## src/rtl/gpio_input_monitor.sv

```systemverilog
// gpio_input_monitor: two-flop synchroniser, per-bit debounce, edge pulses,
// sticky change flags and a saturating start-trigger event counter.
module gpio_input_monitor #(
  parameter int WIDTH           = 45,
  parameter int DEBOUNCE_CYCLES = 16,
  parameter int TRIG_BIT        = 0,
  parameter int CNT_W           = 16
) (
  input  logic             sys_clk_i,
  input  logic             rst_i,
  input  logic [WIDTH-1:0] gpio_i,
  input  logic             clear_i,
  output logic [WIDTH-1:0] gpio_stable_o,
  output logic [WIDTH-1:0] rise_o,
  output logic [WIDTH-1:0] fall_o,
  output logic [WIDTH-1:0] change_flags_o,
  output logic             start_trigger_o,
  output logic             trig_pulse_o,
  output logic [CNT_W-1:0] trig_cnt_o
);

  // Counter value at which a persistent disagreement is accepted.
  localparam logic [7:0]       CNT_LAST = 8'(DEBOUNCE_CYCLES - 1);
  localparam logic [CNT_W-1:0] CNT_MAX  = '1;

  logic [WIDTH-1:0] sync1_q;
  logic [WIDTH-1:0] sync2_q;
  logic [WIDTH-1:0] flags_q;
  logic [WIDTH-1:0] flags_d;
  logic [CNT_W-1:0] trig_cnt_q;
  logic [CNT_W-1:0] trig_cnt_d;

  // Two-flop synchroniser; nothing else looks at the raw pins.
  always_ff @(posedge sys_clk_i) begin
    if (rst_i) begin
      sync1_q <= '0;
      sync2_q <= '0;
    end else begin
      sync1_q <= gpio_i;
      sync2_q <= sync1_q;
    end
  end

  genvar gi;
  generate
    for (gi = 0; gi < WIDTH; gi++) begin : g_bit
      logic [7:0] cnt_q;
      logic [7:0] cnt_d;
      logic       stable_q;
      logic       stable_d;
      logic       rise_q;
      logic       rise_d;
      logic       fall_q;
      logic       fall_d;

      // Debounce: count consecutive disagreeing samples, flip on the last one.
      always_comb begin
        cnt_d    = cnt_q;
        stable_d = stable_q;
        rise_d   = 1'b0;
        fall_d   = 1'b0;
        if (sync2_q[gi] == stable_q) begin
          cnt_d = '0;
        end else if (cnt_q == CNT_LAST) begin
          stable_d = sync2_q[gi];
          cnt_d    = '0;
          rise_d   = sync2_q[gi];
          fall_d   = ~sync2_q[gi];
        end else begin
          cnt_d = cnt_q + 8'd1;
        end
      end

      // Per-bit debounce state and registered edge pulses.
      always_ff @(posedge sys_clk_i) begin
        if (rst_i) begin
          cnt_q    <= '0;
          stable_q <= 1'b0;
          rise_q   <= 1'b0;
          fall_q   <= 1'b0;
        end else begin
          cnt_q    <= cnt_d;
          stable_q <= stable_d;
          rise_q   <= rise_d;
          fall_q   <= fall_d;
        end
      end

      assign gpio_stable_o[gi] = stable_q;
      assign rise_o[gi]        = rise_q;
      assign fall_o[gi]        = fall_q;
    end
  endgenerate

  // Sticky flags and trigger counter react to the visible pulses; a pulse
  // in the same cycle as clear_i survives the clear.
  always_comb begin
    flags_d    = flags_q;
    trig_cnt_d = trig_cnt_q;
    if (clear_i) begin
      flags_d    = '0;
      trig_cnt_d = '0;
    end
    flags_d = flags_d | rise_o | fall_o;
    if (rise_o[TRIG_BIT]) begin
      if (clear_i) begin
        trig_cnt_d = {{(CNT_W-1){1'b0}}, 1'b1};
      end else if (trig_cnt_q != CNT_MAX) begin
        trig_cnt_d = trig_cnt_q + 1'b1;
      end
    end
  end

  // Registers for the flags and the trigger event counter.
  always_ff @(posedge sys_clk_i) begin
    if (rst_i) begin
      flags_q    <= '0;
      trig_cnt_q <= '0;
    end else begin
      flags_q    <= flags_d;
      trig_cnt_q <= trig_cnt_d;
    end
  end

  assign change_flags_o  = flags_q;
  assign trig_cnt_o      = trig_cnt_q;
  assign start_trigger_o = gpio_stable_o[TRIG_BIT];
  assign trig_pulse_o    = rise_o[TRIG_BIT];

endmodule

```

## config.mk

```make
export PLATFORM = asap7
export DESIGN_NAME = gpio_input_monitor
export DESIGN_NICKNAME = d
export VERILOG_FILES = /design/src/rtl/gpio_input_monitor.sv
export SDC_FILE = /design/constraint.sdc
export NUM_CORES = 1
export LEC_CHECK = 0
export ABC_AREA = 1
export BUFFER_PORTS_ARGS = -buffer_cell BUFx2_ASAP7_75t_R
export CORE_ASPECT_RATIO = 0.7
export CORE_UTILIZATION = 45
export CORNER = BC
export DETAILED_ROUTE_END_ITERATION = 16
export HOLD_SLACK_MARGIN = 12.0
export SLEW_MARGIN = 30
export SYNTH_ARGS = -nofsm -noshare
export SYNTH_HDL_FRONTEND = slang
export SYNTH_SLANG_ARGS = --single-unit
```

## constraint.sdc

```tcl
# times in ps, capacitances in fF
create_clock -name sys_clk_i -period 220 [get_ports sys_clk_i]
set_input_delay 33 -clock sys_clk_i [delete_from_list [all_inputs] [get_ports sys_clk_i]]
set_output_delay 33 -clock sys_clk_i [all_outputs]
set_load 5 [all_outputs]
```

# ---- Word level (Yosys, flattened, before mapping)
# Index checks and enable logic that the tools add are counted.
dict set report classes {
  n_addsub 46
  multipliers 0
  n_div 0
  n_lt_le_gt_ge 0
  eq_ne 91
  shift 0
  n_mux 5
  bitwise_logic 137
  reduce_logical 135
}
# cell count
set op_table {}
lappend op_table {{$add 8x1->8 const B} 45}
lappend op_table {{$eq 8x4->1 const B} 45}
lappend op_table {{$reduce_or 3->1} 90}
lappend op_table {{$not 1->1} 135}
lappend op_table {{$or 45x45->45} 2}
lappend op_table {{$reduce_and 2->1} 45}
lappend op_table {{$mux 16} 4}
lappend op_table {{$eq 1x1->1} 45}
lappend op_table {{$mux 45} 1}
lappend op_table {{$add 16x1->16 const B} 1}
lappend op_table {{$ne 16x16->1 const B} 1}
dict set report totals {
  register_bits 646
  latch_bits 0
  mem_bits_rw 0
  mem_bits_ro 0
  in_bits 48
  output_inout_bits 198
  wordCells 598
  memories 0
}

# ---- Longest topological paths before layout
# Gate-level depths: netlist of run 1.
dict set report depth {
  word_depth 4
  depth_mapped 8
  depth_no_buf 8
}

# ---- Worst setup path after synthesis of run 1
# Ideal clock, no wire load.
dict set report synth_timing {
  path_type {flip-flop to flip-flop}
  from {reg trig_cnt_q[0] (netlist: trig_cnt_o[0])}
  to {reg trig_cnt_q[4] (netlist: trig_cnt_o[4])}
  setup_time_ps 15.3
  t_arrival_ps 170.4
  required_time_ps 204.7
  setup_slack_ps 34.2
  path_stages_with_launch 8
  n_path_buf 0
  synth_period_minus_slack_ps 185.8
  cell_sequence {DFFHQNx1 > NOR2x2 > NAND2x2 > NOR2x2 > NAND2x2 > NAND2x2 > AND2x4 > NOR2x2}
}
dict set report synth_via {
  elab_chain_cells 4
  elab_cells_between_ends 5
  classes_between {add/sub: 1; eq/ne: 1; mux: 3}
}
# element line_no
set synth_lines {}
lappend synth_lines {{start, declared} 30} ;# logic [CNT_W-1:0] trig_cnt_q;
lappend synth_lines {{start signal, assigned} 121} ;# trig_cnt_q <= trig_cnt_d;
lappend synth_lines {{$add 16x1->16 or $ne 16x16->1 (tied branches)} {109, 108}}
lappend synth_lines {{$mux 16 *} 108} ;# end else if (trig_cnt_q != CNT_MAX) begin
lappend synth_lines {{$mux 16 *} 106} ;# if (clear_i) begin
lappend synth_lines {{$mux 16 *} 105} ;# if (rise_o[TRIG_BIT]) begin
# Every way passes the cells marked *; elsewhere a longest branch is shown, timed or not.
# A chain may end at the register's enable or synchronous reset.

# ---- Final worst setup path of run 1
dict set report layout_timing {
  from {reg g_bit[0].rise_q (netlist: trig_pulse_o)}
  to {out rise_o[0]}
}
# element line_no
set layout_rtl {}
lappend layout_rtl {{start, declared} 51} ;# logic rise_q;
lappend layout_rtl {{start signal, assigned} 84} ;# rise_q <= rise_d;
lappend layout_rtl {{end, declared} 14} ;# output logic [WIDTH-1:0] rise_o,
# No word-level cell between the ends.

==> results.tsv, run 1 <==
stage	metric	value	unit
synth	Avg Cell Area, Syn	0.134	um^2
sta	Worst Max-Slew Pin Slew	122	ps
synth	yosys warns	1	
worst_setup_path	Worst EP required	187	ps
worst_hold_path	Worst Min Path Start	gpio_i[40]	
pwr	power share of the combinational group	0.036	
global_route	vias in the first global route	23400	
worst_setup_path	R2R Path Start	trig_cnt_o[0]	
global_route	GRT Residual Overflow	0	
global_route	pin count of the biggest net entering global routing	31	
clock_tree	H-tree depth	2	
clock_tree	Worst-path clk slew	26	ps
placement	HPWL Detailed	4880	um
routing	overall routed net length	6570	um
pwr	Psw	1.79	mW
floorplan	Ports	246	
sta	RSZ-0062 raised after global routing	no	
clock_tree	clk sinks	646	
worst_hold_path	Hold EP	sync1_q[40]	
sta	Max Transition Viols Final	0	
synth	Synth area leaders	DFFHQNx1, NOR2x1, INVx1	
worst_setup_path	Reg2Reg Capture Point	trig_cnt_o[4]	
clock_tree	Clock Root Buffer	BUFx8	
pwr	Leak	277	nW
worst_hold_path	Hold Path Class	input pin to flop	
pwr	Int Pwr	6.41	mW
worst_setup_path	worst reg-to-reg setup slack	26	ps
floorplan	Core Region	891	um^2
synth	Post-Syn Instances	3042	
floorplan	Row Count	92	
routing	via/cell ratio	6.61	
pwr	switch share	0.218	
floorplan	full die area	1030	um^2
routing	detailed-router iteration count before antenna repair	4	
synth	cell taking the most area after synthesis	DFFHQNx1	
synth	sequential share of the synthesized area	0.463	
worst_setup_path	Critical Path AT	174	ps
pwr	Peak VDD IR	0.00768	V
final_layout	commonest non-fill, non-tap cell in the layout	DFFHQNx1	
clock_tree	CTS tree	built	
sta	worst rel slew slack	0.620	
pwr	clock power share	0.417	
clock_tree	maximum clock path buffer count	3	
routing	DRC	0	
routing	Iteration-0 DRC Markers	398	
final_layout	antenna diode count	0	
synth	syn_nets	3090	
sta	f_max	4.83	GHz
routing	wire length per cell	1.81	um
sta	fin crit period	207	ps
worst_setup_path	Critical path origin	trig_pulse_o	
final_layout	fraction of final layout cells sized beyond drive strength 1	0.269	
synth	Mapped Area	407	um^2
final_layout	most frequent cells in the layout	DFFHQNx1, INVx1, BUFx2, NOR2x1, NAND2x1	
sta	Clock Skews	7.82	ps
sta	final setup vio count	0	
worst_setup_path	Setup CP Type	flop to primary output	
pwr	Seq pwr share	0.548	
pwr	PwrDens	18200	nW/um^2
floorplan	starting density of the core	0.457	
worst_setup_path	crit start category	flop	
routing	via count	24000	
sta	Worst Hold Margin	14.1	ps
global_route	first-pass GRT wire length	10800	um
worst_setup_path	worst-path fanout max	9	
sta	post-route clock period utilization	0.940	
floorplan	DIE HEIGHT	27.2	um
job	max_cap viols	0	
synth	Async S/R FF share, synth	0	
run_status	outcome	finished, final reports clean	
final_layout	area delta synth->final	10.9	%
worst_hold_path	Worst Hold Depth	6	
placement	PortBufs	245	
placement	RD Place Congestion	0.551	
worst_setup_path	worst r2r path cells	7	
sta	final hold viol count	0	
clock_tree	total CTS buffers	34	
final_layout	Final nets	3424	
global_route	total global-route track usage	0.0767	
worst_setup_path	CP Capture Type	primary output	
synth	Top FF cell, synth	DFFHQNx1	
routing	antenna violation net count after detailed routing	0	
clock_tree	Clk Latency, worst-skew pair	74	ps
final_layout	Layout fillers	4142	
synth	Synth top area share	0.463	
synth	Synth Register Bits	646	
sta	TNS Setup	0	ps
floorplan	die width	37.9	um
synth	Netlist cell types	32	
[cells by family after synthesis]
group           Yosys count  synth area share
simple gates           1231             0.304
buf+inv                 663            0.0852
flops                   646             0.463
compound gates          410             0.111
xor+xnor                 92            0.0363
[critical path, cell delays in order (launching register included)]
cell      delay, ps
DFFHQNx2         47
INVx2            10
BUFx3            20
BUFx2            23
[synth_stat cells (all sizes together), types with 49 or more instances]
cell type and instances:
INV 489, AND3 171, AO21 87, NAND2 268
OA21 49, AOI21 110, NOR2 383, DFFHQN 646
OA211 57, NAND3 76, AND2 125, BUF 174
XOR2 55, OAI21 86, NOR3 88
[worst max-delay path by stage]
| stage | depth (start not counted) | endpoint | slack, ps |
|---|---|---|---|
| final | 3 | rise_o[0] | 13 |
| after floorplan | 7 | trig_cnt_o[4] | 34 |
| after global placement | 6 | g_bit[12].cnt_q[1] | 10 |
| after detailed placement | 6 | g_bit[18].cnt_q[1] | 15 |
| after global routing | 2 | trig_cnt_o[11] | 4 |
| after CTS | 3 | trig_pulse_o | 7 |
[layer usage]
layer | vias up | track usage | wire length, um
M7 | - | 0 | 0
M6 | 0 | 0 | 0
M5 | 0 | 0.0160 | 204
M4 | 235 | 0.0184 | 390
M3 | 737 | 0.157 | 3150
M2 | 12800 | 0.182 | 2820
M1 | 10200 | - | -
[registers in the layout, indices dropped and copies added, names as in the netlist]
register	count
g_bit.cnt_q	360
start_trigger_o	1
change_flags_o	45
trig_cnt_o	16
g_bit.rise_q	44
g_bit.stable_q	44
sync2_q	45
trig_pulse_o	1
g_bit.fall_q	45
sync1_q	45
[power by group through the flow]
stage | registers, mW | logic (mW) | clock network, mW
6_report | 4.49 | 0.292 | 3.42
5_1_grt | 4.48 | 0.308 | 3.59
4_1_cts | 4.49 | 0.295 | 3.47
3_5_place_dp | 4.64 | 0.218 | 0
3_3_place_gp | 4.64 | 0.217 | 0
2_1_floorplan | 4.64 | 0.172 | 0
[cell type report]
cell class / instances / area, um^2 / share of cell area
Multi-Input combinational cell: 1733 / 184 / 0.407
Timing Repair Buffer: 472 / 35.4 / 0.0785
Clock buffer: 50 / 13.8 / 0.0307
Inverter: 489 / 21.5 / 0.0477
Sequential cell: 646 / 188 / 0.418
Tap cell: 231 / 6.74 / 0.0149
Clock inverter: 11 / 1.60 / 0.00355
[what timing repair did]
action | 4_1_cts | 5_1_grt
resized for setup | 1 | 0
setup buffers | 1 | 0
endpoints found under the hold margin | 84 | 0
setup endpoints to repair | 2 | 0
hold buffers | 200 | 0
[stage by stage]
step / instances / power [mW] / cell area (um^2) / worst slack [ps] / utilization
after CTS: 3632 / 8.26 / 451 / 7.17 / 0.507
after global routing: 3632 / 8.38 / 451 / 3.88 / 0.507
after detailed placement: 3370 / 4.86 / 421 / 14.7 / 0.473
after global placement: 3370 / 4.86 / 421 / 10.1 / 0.473
after floorplan: 3042 / 4.81 / 407 / 34.2 / -
final: 3632 / 8.19 / 451 / 13.1 / 0.507
No activity file was read; power rests on OpenSTA's default activity.
==> run 2, diff against run 1 <==
Settings changed: CTS_BUF_LIST set to BUFx4_ASAP7_75t_R BUFx8_ASAP7_75t_R.
==> run 2 against run 1 <==
Total power up 4.4%. Clock skew down 3.2 ps. Die area unchanged. Worst setup slack better by 2.0 ps. Sequential power about the same. Largest power group unchanged.
==> results.tsv, run 2 (synthesis results as in run 1) <==
stage	metric	value	unit
run_status	outcome	finished, final reports clean	
final_layout	Biggest register	g_bit.cnt_q	
floorplan	full die area	1030	um^2
sta	Final WS setup	15.1	ps
floorplan	die width	37.9	um
routing	DRC	0	
pwr	clock power share	0.440	
worst_setup_path	Setup CP Type	flop to primary output	
worst_setup_path	worst reg-to-reg setup slack	27	ps
sta	fin crit period	205	ps
placement	PortBufs	245	
worst_setup_path	CP Capture Type	primary output	
worst_hold_path	Hold EP	sync1_q[27]	
pwr	power share of the combinational group	0.033	
final_layout	fraction of final layout cells sized beyond drive strength 1	0.279	
placement	placed insts	3370	
clock_tree	CTS tree	built	
routing	wire length per cell	1.80	um
worst_setup_path	Reg2Reg Capture Point	trig_cnt_o[4]	
placement	worst slack at placement	14.7	ps
routing	Iteration-0 DRC Markers	356	
routing	via/cell ratio	6.61	
floorplan	Row Count	92	
sta	final hold viol count	0	
floorplan	starting density of the core	0.457	
global_route	vias in the first global route	23800	
worst_setup_path	worst r2r path cells	7	
floorplan	Core Region	891	um^2
clock_tree	Worst-path clk slew	12	ps
sta	Max Transition Viols Final	0	
final_layout	fin cells	3681	
routing	overall routed net length	6640	um
sta	worst rel slew slack	0.629	
global_route	total global-route track usage	0.0780	
clock_tree	Clk Latency, worst-skew pair	70	ps
worst_setup_path	R2R Path Start	trig_cnt_o[0]	
final_layout	Layout fillers	4238	
job	max_cap viols	0	
pwr	PwrDens	18800	nW/um^2
final_layout	max reg flops	360	
final_layout	antenna diode count	0	
global_route	pin count of the biggest net entering global routing	31	
global_route	first-pass GRT wire length	11000	um
routing	antenna violation net count after detailed routing	0	
sta	TNS Setup	0	ps
worst_hold_path	Worst Hold Depth	6	
pwr	Design Power	8.56	mW
placement	HPWL Detailed	4880	um
clock_tree	H-tree depth	3	
sta	Worst Max-Slew Pin Slew	119	ps
pwr	Int Pwr	6.83	mW
final_layout	most frequent cells in the layout	DFFHQNx1, INVx1, BUFx2, NOR2x1, NAND2x1	
clock_tree	maximum clock path buffer count	3	
global_route	GRT Residual Overflow	0	
pwr	Seq pwr share	0.526	
clock_tree	Clock Root Buffer	BUFx8	
sta	post-route clock period utilization	0.931	
clock_tree	total CTS buffers	73	
worst_hold_path	Worst Min Path Start	gpio_i[27]	
routing	via count	24300	
sta	RSZ-0062 raised after global routing	no	
final_layout	Final Util	0.510	
placement	RD Place Congestion	0.551	
pwr	Leak	278	nW
clock_tree	clk sinks	646	
final_layout	commonest non-fill, non-tap cell in the layout	DFFHQNx1	
sta	Clock Skews	4.61	ps
floorplan	DIE HEIGHT	27.2	um
routing	detailed-router iteration count before antenna repair	4	
pwr	Psw	1.73	mW
worst_setup_path	Worst EP required	187	ps
pwr	switch share	0.202	
worst_setup_path	worst-path fanout max	9	
worst_setup_path	Critical Path AT	172	ps
sta	final setup vio count	0	
final_layout	Final nets	3449	
pwr	Peak VDD IR	0.00616	V
floorplan	Ports	246	
worst_setup_path	crit start category	flop	
sta	f_max	4.88	GHz
worst_hold_path	Hold Path Class	input pin to flop	
final_layout	area delta synth->final	11.7	%
## run 2: cell types whose count changed in the layout (fill, tap and decap cells not counted), moves of 5 or more
cell and change:
BUFx8 +92, BUFx16f -32, BUFx4 +21, BUFx2 -15, BUFx12 -5, BUFx4f -5
## run 2: metal layers
metal,wire length (um),track usage,part of all wire,vias up
M2,2810,0.182,0.42,13000
M5,252,0.0205,0.038,0
M1,-,-,-,10300
M6,0,0,0,0
M7,0,0,0,-
M3,3160,0.156,0.48,805
M4,424,0.0221,0.064,292
## run 2: worst max-delay path, cell delays in order (launching register included)
cell and delay (ps):
DFFHQNx2 47, INVx2 10, BUFx3 20, BUFx2 23
## run 2: metrics by stage
stage | area, um^2 | hold WS (ps)
global route | 454 | 16.0
floorplan | 407 | 32.8
finish | 454 | 21.6
CTS | 454 | 13.9
global placement | 421 | 32.9
detailed placement | 421 | 33.0
## run 2: worst max-delay path by stage
stage	end	start	slack, ps
global placement	g_bit[12].cnt_q[1]	rst_i	10
finish	rise_o[0]	trig_pulse_o	15
CTS	trig_pulse_o	trig_pulse_o	9
floorplan	trig_cnt_o[4]	trig_cnt_o[0]	34
global route	trig_cnt_o[13]	trig_cnt_o[13]	6
detailed placement	g_bit[18].cnt_q[1]	rst_i	15
## run 2: area by class of cell
| cell class | instances | area, um^2 | share of cell area |
|---|---|---|---|
| well taps | 231 | 6.74 | 0.0148 |
| clock inverters | 6 | 0.394 | 0.000867 |
| inverters | 489 | 21.5 | 0.0474 |
| flip-flops and latches | 646 | 188 | 0.415 |
| multi-input cells | 1733 | 184 | 0.404 |
| repair buffers | 458 | 34.4 | 0.0757 |
| clock buffers | 118 | 19.1 | 0.0421 |
## run 2: power by group through the flow
stage          combinational, mW  clock (mW)  sequential, mW
4_1_cts                    0.290        3.83            4.50
3_3_place_gp               0.217           0            4.64
3_5_place_dp               0.218           0            4.64
5_1_grt                    0.302        3.97            4.50
2_1_floorplan              0.172           0            4.64
6_report                   0.287        3.77            4.50
## run 2: timing repair
item	4_1_cts	5_1_grt
setup buffers	1	0
hold buffers	186	0
endpoints found under the hold margin	79	0
setup endpoints to repair	2	0
gates resized for setup	1	0
